## src/rtl/cmp_defs.vh

```
// Shared encodings for the comparator BIST: FSM state codes and the bit
// positions of the one-hot comparator result.
`ifndef CMP_DEFS_VH
`define CMP_DEFS_VH

`define CMP_ST_IDLE   2'd0
`define CMP_ST_APPLY  2'd1
`define CMP_ST_CHECK  2'd2
`define CMP_ST_FINISH 2'd3

`define CMP_R_GT 2
`define CMP_R_EQ 1
`define CMP_R_LT 0

`endif

```

## src/rtl/comparator_bist_pkg.sv

```systemverilog
// Types and constants shared by the comparator BIST, built on cmp_defs.vh.
package comparator_bist_pkg;
`include "cmp_defs.vh"

   typedef enum logic [1:0] {
      S_IDLE   = `CMP_ST_IDLE,
      S_APPLY  = `CMP_ST_APPLY,
      S_CHECK  = `CMP_ST_CHECK,
      S_FINISH = `CMP_ST_FINISH
   } state_t;

   localparam int unsigned R_GT = `CMP_R_GT;
   localparam int unsigned R_EQ = `CMP_R_EQ;
   localparam int unsigned R_LT = `CMP_R_LT;

   localparam logic [7:0] LAST_IDX = 8'hFF;
endpackage

```

## src/rtl/cmp_golden.sv

```systemverilog
// Reference 4-bit magnitude comparator producing the one-hot result the
// device under test is expected to return.
module cmp_golden
   import comparator_bist_pkg::*;
(
   input  logic [3:0] A,
   input  logic [3:0] B,
   output logic [2:0] RES
);

   always_comb begin
      RES = 3'b000;
      if (A > B)
         RES[R_GT] = 1'b1;
      else if (A == B)
         RES[R_EQ] = 1'b1;
      else
         RES[R_LT] = 1'b1;
   end

endmodule

```

## src/rtl/comparator_bist.sv

```systemverilog
// Exhaustive BIST for an external 4-bit comparator: sweeps all 256 {A,B}
// vectors, holds each for SETTLE cycles, then checks the returned result.
//
//   state  | meaning
//   IDLE   | waiting for START after reset
//   APPLY  | vector driven on A/B, settle counter running
//   CHECK  | sample R, compare against golden, advance index
//   FINISH | run done, DONE/PASS valid, START re-arms
module comparator_bist
   import comparator_bist_pkg::*;
#(
   parameter int unsigned SETTLE = 1
)
(
   input  logic       CLK,
   input  logic       nRST,
   input  logic       START,
   input  logic [2:0] R,
   output logic [3:0] A,
   output logic [3:0] B,
   output logic       BUSY,
   output logic       DONE,
   output logic       PASS,
   output logic [8:0] ERR_CNT,
   output logic [7:0] FIRST_FAIL
);

   localparam logic [3:0] SETTLE_LD = 4'(SETTLE - 1);

   state_t     r_state;
   state_t     w_state_nxt;
   logic [7:0] r_idx;
   logic [3:0] r_settle;
   logic [8:0] r_err_cnt;
   logic [7:0] r_first_fail;
   logic       r_busy;
   logic       r_done;
   logic       r_pass;

   logic       w_start_run;
   logic       w_fail;
   logic [2:0] w_exp;
   logic [8:0] w_err_nxt;

   cmp_golden u_golden (
      .A   (r_idx[7:4]),
      .B   (r_idx[3:0]),
      .RES (w_exp)
   );

   always_comb begin
      w_state_nxt = r_state;
      w_start_run = 1'b0;
      case (r_state)
         S_IDLE, S_FINISH: begin
            if (START) begin
               w_start_run = 1'b1;
               w_state_nxt = S_APPLY;
            end
         end
         S_APPLY: begin
            if (r_settle == 4'd0)
               w_state_nxt = S_CHECK;
         end
         S_CHECK: begin
            w_state_nxt = (r_idx == LAST_IDX) ? S_FINISH : S_APPLY;
         end
         default: w_state_nxt = S_IDLE;
      endcase
   end

   // Any R other than the exact golden code fails, non-one-hot included.
   assign w_fail    = (r_state == S_CHECK) && (R != w_exp);
   assign w_err_nxt = r_err_cnt + {8'd0, w_fail};

   always_ff @(posedge CLK or negedge nRST) begin
      if (!nRST) begin
         r_state      <= S_IDLE;
         r_idx        <= 8'h00;
         r_settle     <= 4'd0;
         r_err_cnt    <= 9'd0;
         r_first_fail <= 8'h00;
         r_busy       <= 1'b0;
         r_done       <= 1'b0;
         r_pass       <= 1'b0;
      end else begin
         r_state <= w_state_nxt;
         r_busy  <= (w_state_nxt == S_APPLY) || (w_state_nxt == S_CHECK);
         if (w_start_run) begin
            r_idx        <= 8'h00;
            r_settle     <= SETTLE_LD;
            r_err_cnt    <= 9'd0;
            r_first_fail <= 8'h00;
            r_done       <= 1'b0;
            r_pass       <= 1'b0;
         end else begin
            case (r_state)
               S_APPLY: begin
                  if (r_settle != 4'd0)
                     r_settle <= r_settle - 4'd1;
               end
               S_CHECK: begin
                  r_err_cnt <= w_err_nxt;
                  if (w_fail && (r_err_cnt == 9'd0))
                     r_first_fail <= r_idx;
                  if (r_idx == LAST_IDX) begin
                     r_done <= 1'b1;
                     r_pass <= (w_err_nxt == 9'd0);
                  end else begin
                     r_idx    <= r_idx + 8'd1;
                     r_settle <= SETTLE_LD;
                  end
               end
               default: ;
            endcase
         end
      end
   end

   assign A          = r_idx[7:4];
   assign B          = r_idx[3:0];
   assign BUSY       = r_busy;
   assign DONE       = r_done;
   assign PASS       = r_pass;
   assign ERR_CNT    = r_err_cnt;
   assign FIRST_FAIL = r_first_fail;

endmodule

```

## config.mk

```make
export PLATFORM = ihp-sg13g2
export DESIGN_NAME = comparator_bist
export DESIGN_NICKNAME = d
export VERILOG_FILES = /design/src/rtl/comparator_bist_pkg.sv /design/src/rtl/cmp_golden.sv /design/src/rtl/comparator_bist.sv
export VERILOG_INCLUDE_DIRS = /design/src /design/src/rtl
export SDC_FILE = /design/constraint.sdc
export NUM_CORES = 1
export LEC_CHECK = 0
export BUFFER_PORTS_ARGS = -buffer_cell sg13g2_buf_4
export CAP_MARGIN = 20
export CORE_UTILIZATION = 58
export CTS_BUF_LIST = sg13g2_buf_4
export DETAILED_ROUTE_END_ITERATION = 10
export PLACE_DENSITY = 0.83
export RECOVER_POWER = 25
export SETUP_SLACK_MARGIN = 0.2
export SYNTH_ARGS = -nofsm -noshare
export SYNTH_HDL_FRONTEND = slang
export SYNTH_SLANG_ARGS = --single-unit
```

## constraint.sdc

```tcl
create_clock -name CLK -period 2.2 [get_ports CLK]
set_clock_uncertainty 0.2 [all_clocks]
set_input_delay 0.55 -clock CLK [delete_from_list [all_inputs] [get_ports CLK]]
set_output_delay 0.55 -clock CLK [all_outputs]
set_load 0.1 [all_outputs]
```

==> results of run 1 <==
cells by family after synthesis:
kind of cell	after synthesis	share of synthesized area, %
and+or+nand+nor	107	28.0
AOI/OAI and AO/OA	39	10.9
DFF	34	48.0
buffers and inverters	20	5.55
xor gates and xnor gates	9	3.77
muxes	7	3.66
final cells by class:
| cell class | count | share of cell area (%) |
|---|---|---|
| Multi-Input combinational cell | 162 | 39.0 |
| Timing Repair Buffer | 52 | 14.8 |
| Clock inverter | 7 | 0.923 |
| Clock buffer | 9 | 3.17 |
| Sequential cell | 34 | 40.4 |
| Inverter | 13 | 1.72 |
routing by layer:
layer	global-route usage [%]	part of all wire [%]	routed length, µm	up-vias
Metal5	0	0	0	-
Metal4	0	1.6	96	0
Metal3	10.4	42	2510	30
Metal2	18.8	57	3390	707
Metal1	-	-	-	878
sequential cells by signal (all words and copies together), names as in the netlist:
name	flops
r_settle	4
BUSY	1
r_idx	8
r_state	2
ERR_CNT	9
PASS	1
DONE	1
FIRST_FAIL	8
timing repair:
action / 4_1_cts / 5_1_grt
hold buffers: 0 / 0
endpoints found under the setup margin: 0 / 2
setup buffers: 0 / 4
synth_stat cells (7+ instances only):
master	number	share of area (%)
nand3_1	10	2.6
dfrbpq_1	34	48
a21oi_1	11	2.9
nand2b_1	11	2.9
inv_1	13	2.0
mux2_1	7	3.7
xnor2_1	7	2.9
nor2_1	20	4.2
o21ai_1	21	5.5
and3_1	8	2.9
nand2_1	25	5.2
and2_1	8	2.1
through the flow:
step,total power [µW],setup slack (ns),area [µm²]
floorplan,1420,0.213,3470
global placement,1540,0.352,3940
detailed placement,1550,0.305,3940
CTS,1860,0.294,4110
global route,1950,0.220,4130
finish,1860,0.325,4130
worst min-delay path by stage:
stage,endpoint,slack (ns),cells after the start
2_1_floorplan,r_settle[3],0.06,1
3_3_place_gp,r_settle[3],0.07,1
3_5_place_dp,r_settle[3],0.07,1
4_1_cts,r_settle[3],0.08,1
5_1_grt,r_settle[3],0.09,1
6_report,r_settle[3],0.08,1
where the power goes:
group | switching (µW) | internal (µW) | total [µW]
combinational | 355 | 182 | 537
clock | 156 | 159 | 316
sequential | 52.8 | 953 | 1010
total | 563 | 1290 | 1860
==> impl_results.md, run 1 <==
* Status: finished, final reports clean
* Reg2Reg Capture Point: FIRST_FAIL[5]
* Most common cell after layout, fill and taps aside: buf_4
* Power per Cell Area at 450 mW/mm²
* Die Area at 0.0126 mm²
* Row count at 20
* Hold Fails Final Rpt at 0
* Gpl congestion at 0.471
* Detailed placer's ending HPWL at 4570 µm
* Fill cells at 266
* Critical path peak fanout at 7
* Worst Setup SP: r_idx[2]
* DR iter-0 viols at 82
* CTS HTree Levels at 3
* Critical path buffers and inverters at 2
* # diodes at 0
* First-pass GRT wire length at 9680 µm
* Mapped Area at 0.00347 mm²
* Worst r2r src: r_idx[2]
* Detailed Routing Iterations Pass 1 at 4
* Drt total wl at 6000 µm
* IO buf count at 33
* Layout area overhead at 19.0%
* Maxcap violations at 0
* Crit path time final at 1.87 ns
* Most frequent CP cell: buf_1
* Most frequent cells in the layout: buf_4 (41), dfrbpq_1 (33), nand2_1 (25)
* Main flop type after synthesis: dfrbpq_1
* Slew HR at 89.0%
* CP Data Required Time at 2.09 ns
* Worst hold-check path type: reg2reg
* Netlist cell types at 28
* Worst slew pin tran at 0.275 ns
* Sequential area share after synthesis at 48.0%
* Ports at 34
* Proportion of layout cells with a drive suffix above 1 at 18.1%
* Fin Hold WS at 0.0794 ns
* Num CTS Buffers at 9
* Final non-filler cell total at 277
* Maximum clock rate at 533 MHz
* Slew Limit Fails at 0
* FF-to-FF path depth at 8
* Post_cts resized at 0
* Worst hold start: r_settle[3]
* TritonCTS clock tree: built
* Initial Util at 59.7%
* Slowest-stage cell, CP: dfrbpq_1
* Antenna-violating nets left at 0
* Cell count after placement at 257
* FF-to-FF setup slack at 0.33 ns
* Vias in the first global route at 1606
* Period utilization at 85.2%
* Sequential standard cell area at 0.00167 mm²
* Synthesized area per cell at 16.1 µm²
* Levels on crit path at 8
* Pleak at 0.132 µW
* Gr usage total at 7.03%
* Max-fanout violation count at 0
* Ys Warns at 1
* Clock root buffer master: buf_4
* Clk Latency, worst-skew pair at 0.22 ns
* Core area at 0.00581 mm²
* Chip Width at 112 µm
* Setup CP Type: reg2reg
* Synthesized net count at 222
* CP max stage delay at 0.28 ns
* CTS max path bufs at 2
* CP Capture Type: register
* Worst-path clk slew at 0.04 ns
* DRC at 0
* Vert. Die Dim at 112 µm
* Peak supply drop at 0.00391 V
* Core Util, Final at 71.1%
* Gr ovfl total at 0
* CTS sink count at 34
* Largest net degree at the start of global routing at 9
* Synth Register Bits at 34
* Tapcell Cnt at 0
* Routed len/inst at 21.7 µm
* DR vias/cell at 5.83
* Arr. time, crit path at 1.77 ns
* CP delay by family, top: simple AND/OR/NAND/NOR gates
* Critical Path Source Type: register
* # setup viols final at 0
* Antenna violations before repair at 0
* Crit-path cells: xnor2_1, nand4_1, or2_1, a221oi_1, nor4_2, buf_1, buf_1, o21ai_1
* Nets at 278
* Setup TNS at 0 ns
* Multi-input logic area at 0.00161 mm²
* Vias at 1615
* RSZ-0062 raised after global routing: no
* Gate Count Post-Synth at 216
* Critical Path End: FIRST_FAIL[5]
Power figures use the tool's default switching activity.
==> run 2: changes to the inputs <==
--- a/config.mk
+++ b/config.mk
@@ -8,10 +8,10 @@
 export LEC_CHECK = 0
 export BUFFER_PORTS_ARGS = -buffer_cell sg13g2_buf_4
 export CAP_MARGIN = 20
-export CORE_UTILIZATION = 58
+export CORE_UTILIZATION = 52
 export CTS_BUF_LIST = sg13g2_buf_4
 export DETAILED_ROUTE_END_ITERATION = 10
-export PLACE_DENSITY = 0.83
+export PLACE_DENSITY_LB_ADDON = 0.3
 export RECOVER_POWER = 25
 export SETUP_SLACK_MARGIN = 0.2
 export SYNTH_ARGS = -nofsm -noshare
==> constraint.sdc (replaced) <==
create_clock -name CLK -period 1.7 [get_ports CLK]
set_clock_uncertainty 0.2 [all_clocks]
set_input_delay 0.425 -clock CLK [delete_from_list [all_inputs] [get_ports CLK]]
set_output_delay 0.425 -clock CLK [all_outputs]
set_load 0.1 [all_outputs]
==> run 2 against run 1 <==
Cell count grew 11%. Sequential cell count stayed put. Utilization shrank 0.23 points. Critical endpoint is now FIRST_FAIL[1].
==> impl_results.md, run 2 (synthesis results as in run 1) <==
* Status: finished, final reports clean
* Layout area overhead at 31.6%
* DR iter-0 viols at 150
* # diodes at 0
* Hold Fails Final Rpt at 0
* Clock root buffer master: buf_4
* Seq pwr share at 49.9%
* First-pass GRT wire length at 10600 µm
* Core area at 0.00644 mm²
* Sw frac at 30.5%
* Period utilization at 93.3%
* Gpl congestion at 0.474
* Slowest-stage cell, CP: nor4_2
* Total power at 2600 µW
* Internal cell power at 1810 µW
* # setup viols final at 0
* Worst hold-check path type: reg2reg
* TritonCTS clock tree: built
* DRC at 0
* Gr ovfl total at 0
* Dpl ws at 0.0311 ns
* Maximum clock rate at 631 MHz
* Drt total wl at 6860 µm
* Most common cell after layout, fill and taps aside: buf_4
* Logic pwr share at 34.7%
* Placed Instance Area at 0.00402 mm²
* Row count at 21
* Proportion of layout cells with a drive suffix above 1 at 29.0%
* FF-to-FF path depth at 9
* Crit-path cells: xnor2_1, nand4_1, buf_1, nand3_1, nor3_2, nor4_2, buf_4, nand2_2, a21oi_1
* Peak supply drop at 0.00388 V
* Die Area at 0.0136 mm²
* Critical Path Source Type: register
* CTS max path bufs at 2
* RSZ-0062 raised after global routing: yes
* Detailed placer's ending HPWL at 4690 µm
* Slew HR at 88.9%
* Worst slew pin tran at 0.278 ns
* Vert. Die Dim at 117 µm
* CTS Hold Bufs at 0
* DR vias/cell at 5.86
* Chip Width at 117 µm
* Initial Util at 53.8%
* Crit path time final at 1.59 ns
* Fin Hold WS at 0.0785 ns
* Power per Cell Area at 569 mW/mm²
* Vias at 1799
* Num CTS Buffers at 9
* Setup CP Type: reg2reg
* Multi-input logic area at 0.00166 mm²
* Sequential standard cell area at 0.00168 mm²
* IO buf count at 33
* Antenna-violating nets left at 0
* Routed len/inst at 22.3 µm
* Tapcell Cnt at 0
* Largest net degree at the start of global routing at 9
* Clk Latency, worst-skew pair at 0.22 ns
* Maxcap violations at 0
* Clock power frac at 15.4%
* CP Data Required Time at 1.60 ns
* Levels on crit path at 9
* Gr usage total at 7.01%
* Nets at 308
* Most frequent cells in the layout: buf_4 (42), buf_1 (32), dfrbpq_1 (26)
* Max reg flops at 9
* Core Util, Final at 70.8%
* CP max stage delay at 0.23 ns
* Vias in the first global route at 1728
* CTS sink count at 34
* P_sw at 792 µW
* Fill cells at 286
* CP delay by family, top: simple AND/OR/NAND/NOR gates
* Max-fanout violation count at 0
* Final Instance Area at 0.00456 mm²
* Ports at 34
* Arr. time, crit path at 1.48 ns
* Final Worst Setup Slack at 0.114 ns
* CP Capture Type: register
* Critical path peak fanout at 6
* Slew Limit Fails at 0
* Pleak at 0.154 µW
* Hold Crit Depth at 1
* Worst-path clk slew at 0.04 ns
* Detailed Routing Iterations Pass 1 at 4
* Antenna violations before repair at 0
* Critical path buffers and inverters at 2
* CTS HTree Levels at 3
==> run 2: final cells by class <==
class / count / area share (%)
sequential: 34 / 36.8
multi-input combinational: 162 / 36.4
timing repair buffer: 82 / 21.5
clock buffer: 9 / 2.86
inverter: 13 / 1.59
clock inverter: 7 / 0.835
==> run 2: worst paths after layout <==
check                       startpoint            end  slack (ns)
setup / recovery              r_idx[0]  FIRST_FAIL[1]        0.11
hold / removal             r_settle[3]    r_settle[3]        0.08
setup reg to reg              r_idx[0]  FIRST_FAIL[1]        0.11
hold reg to reg            r_settle[3]    r_settle[3]        0.08
max in group asynchronous         nRST    r_settle[2]        0.58
min in group asynchronous         nRST  FIRST_FAIL[6]        0.33
==> run 2: per-stage QoR <==
| stage | setup TNS, ns | instances |
|---|---|---|
| 6_report | 0 | 307 |
| 5_1_grt | -0.0366 | 307 |
| 4_1_cts | 0 | 300 |
| 3_5_place_dp | 0 | 266 |
| 3_3_place_gp | 0 | 266 |
| 2_1_floorplan | -0.448 | 216 |
==> run 2: power groups by stage <==
| stage | combinational (µW) | clock [µW] | sequential (µW) |
|---|---|---|---|
| global placement | 708 | 0 | 1300 |
| floorplan | 353 | 0 | 1490 |
| global route | 969 | 452 | 1310 |
| detailed placement | 707 | 0 | 1310 |
| finish | 900 | 401 | 1300 |
| CTS | 763 | 412 | 1290 |
==> run 2: timing repair <==
action | in CTS | in global routing
hold endpoints to repair | 0 | 0
gates resized for setup | 11 | 25
pin swaps | 11 | 8
cloned | 0 | 0
endpoints found under the setup margin | 19 | 28
setup buffers | 18 | 7
==> run 2: metal layers <==
| layer | wire length, µm | global-route usage [%] | vias to the layer above |
|---|---|---|---|
| Metal2 | 3800 | 19.2 | 815 |
| Metal3 | 2790 | 10.1 | 43 |
| Metal1 | - | - | 941 |
| Metal5 | 0 | 0 | - |
| Metal4 | 270 | 0 | 0 |
==> run 3: changes to the inputs <==
--- a/config.mk
+++ b/config.mk
@@ -6,12 +6,13 @@
 export SDC_FILE = /design/constraint.sdc
 export NUM_CORES = 1
 export LEC_CHECK = 0
+export ABC_CLOCK_PERIOD_IN_PS = 1700
 export BUFFER_PORTS_ARGS = -buffer_cell sg13g2_buf_4
 export CAP_MARGIN = 20
 export CORE_UTILIZATION = 52
 export CTS_BUF_LIST = sg13g2_buf_4
 export DETAILED_ROUTE_END_ITERATION = 10
-export PLACE_DENSITY_LB_ADDON = 0.3
+export PLACE_DENSITY = 0.79
 export RECOVER_POWER = 25
 export SETUP_SLACK_MARGIN = 0.2
 export SYNTH_ARGS = -nofsm -noshare
==> run 3 against run 2 <==
Fmax decreased by 0.83%. Via count fell by 3.8%. Critical path depth up 1. Sequential share of layout area is 1.1 points higher.
==> impl_results.md, run 3 (synthesis results as in run 1) <==
* Routed len/inst at 21.9 µm
* Slew HR at 89.8%
* DR vias/cell at 5.79
* CP Capture Type: register
* Clk Latency, worst-skew pair at 0.22 ns
* FF-to-FF setup slack at 0.10 ns
* Fill cells at 310
* Hold Crit Depth at 1
* Multi-input logic area at 0.00164 mm²
* FF-to-FF path depth at 10
* Gr usage total at 6.84%
* Hold Path End: r_settle[3]
* Ports at 34
* Critical Path Source Type: register
* Setup TNS at 0 ns
* # setup viols final at 0
* Reg2Reg Capture Point: PASS
* Crit path time final at 1.60 ns
* Critical path peak fanout at 4
* CTS HTree Levels at 3
* Core area at 0.00644 mm²
* Worst r2r src: r_idx[4]
* Worst hold-check path type: reg2reg
* Vert. Die Dim at 117 µm
* Cell count after placement at 264
* DR WL Metal4 at 228 µm
* Detailed Routing Iterations Pass 1 at 4
* Worst-path clk slew at 0.04 ns
* Vias in the first global route at 1706
* Proportion of layout cells with a drive suffix above 1 at 26.1%
* TritonCTS clock tree: built
* CTS max path bufs at 2
* Tapcell Cnt at 0
* Arr. time, crit path at 1.49 ns
* Gr ovfl total at 0
* Nets at 300
* Placed Instance Area at 0.00404 mm²
* Most common cell after layout, fill and taps aside: buf_4
* RSZ-0062 raised after global routing: yes
* Uppermost routed layer: Metal5
* # diodes at 0
* Final non-filler cell total at 299
* First-pass GRT wire length at 10400 µm
* Metal2 Wirelength at 3570 µm
* Row count at 21
* WL Metal3 at 2710 µm
* Period utilization at 94.1%
* Peak supply drop at 0.00926 V
* CP Data Required Time at 1.59 ns
* DRC at 0
* Layout area overhead at 27.6%
* Num CTS Buffers at 9
* Worst slew pin tran at 0.255 ns
* Max reg flops at 9
* Power per Cell Area at 564 mW/mm²
* Maxcap violations at 0
* Maximum clock rate at 625 MHz
* Antenna violations before repair at 0
* CTS sink count at 34
* Die Area at 0.0136 mm²
* Detailed placer's ending HPWL at 4670 µm
* IO buf count at 33
* DR iter-0 viols at 85
* Pleak at 0.157 µW
* Setup CP Type: reg2reg
* Sequential standard cell area at 0.00168 mm²
* Most frequent cells in the layout: buf_4 (42), buf_1 (29), dfrbpq_1 (26)
* Status: finished, final reports clean
* Hold Fails Final Rpt at 0
* Vias at 1731
* Initial Util at 53.8%
* Largest net degree at the start of global routing at 9
* Antenna-violating nets left at 0
* Worst hold start: r_settle[3]
* Slew Limit Fails at 0
* Drt total wl at 6560 µm
* Chip Width at 117 µm
* Clock root buffer master: buf_4
* Final Instance Area at 0.00443 mm²
* Gpl congestion at 0.468
* Max-fanout violation count at 0
[run 3: cell types whose count changed in the layout (fill, tap and decap cells not counted), moves of 3 or more]
| cell | before | now |
|---|---|---|
| nand2_2 | 11 | 8 |
| buf_1 | 32 | 29 |
| nand2_1 | 19 | 22 |
| buf_2 | 12 | 9 |
[run 3: worst max path at each step]
stage	start	to	slack [ns]
floorplan	r_idx[3]	ERR_CNT[1]	-0.09
global placement	r_idx[2]	PASS	0.08
detailed placement	R[0]	ERR_CNT[5]	0.04
CTS	r_idx[3]	PASS	0.13
global route	r_idx[2]	FIRST_FAIL[3]	-0.005
finish	r_idx[4]	PASS	0.10
[run 3: per-stage QoR]
stage | hold slack (ns) | worst slack [ns] | util (%) | power [µW]
floorplan | 0.0573 | -0.0859 | - | 1840
global placement | 0.0650 | 0.0822 | 62.7 | 2020
detailed placement | 0.0706 | 0.0393 | 62.7 | 2030
CTS | 0.0807 | 0.128 | 67.4 | 2470
global route | 0.0966 | -0.00509 | 68.7 | 2620
finish | 0.0782 | 0.101 | 68.7 | 2500
[run 3: layout make-up]
| cell class | instances | area share (%) |
|---|---|---|
| Clock buffer | 9 | 2.95 |
| Multi-Input combinational cell | 162 | 37.1 |
| Timing Repair Buffer | 74 | 19.5 |
| Inverter | 13 | 1.60 |
| Clock inverter | 7 | 0.861 |
| Sequential cell | 34 | 38.0 |
[run 3: repair_timing]
action                                  in CTS  in global routing
setup buffers                               15                  4
resized for setup                            8                 12
endpoints found under the setup margin      18                 24
pin swaps                                    9                  7
hold buffers                                 0                  0
[run 3: per-layer routing]
metal	vias up	GRT usage, %
Metal4	5	0.210
Metal3	43	9.74
Metal1	921	-
Metal5	-	0
Metal2	762	18.7
[run 3: worst max-delay path, stage by stage (launching register included)]
cell and delay (ns):
dfrbpq_2 0.20, buf_1 0.08, buf_1 0.07, nor2b_1 0.07, a21oi_1 0.09, a221oi_1 0.14, nor3_2 0.09, nor3_2 0.13
buf_2 0.14, mux2_1 0.17, o21ai_1 0.10
[run 3: report_power, final]
| part | internal [µW] | switching, µW | total (µW) |
|---|---|---|---|
| Clock | 206 | 199 | 405 |
| Sequential | 1240 | 58.5 | 1300 |
| Combinational | 299 | 497 | 796 |
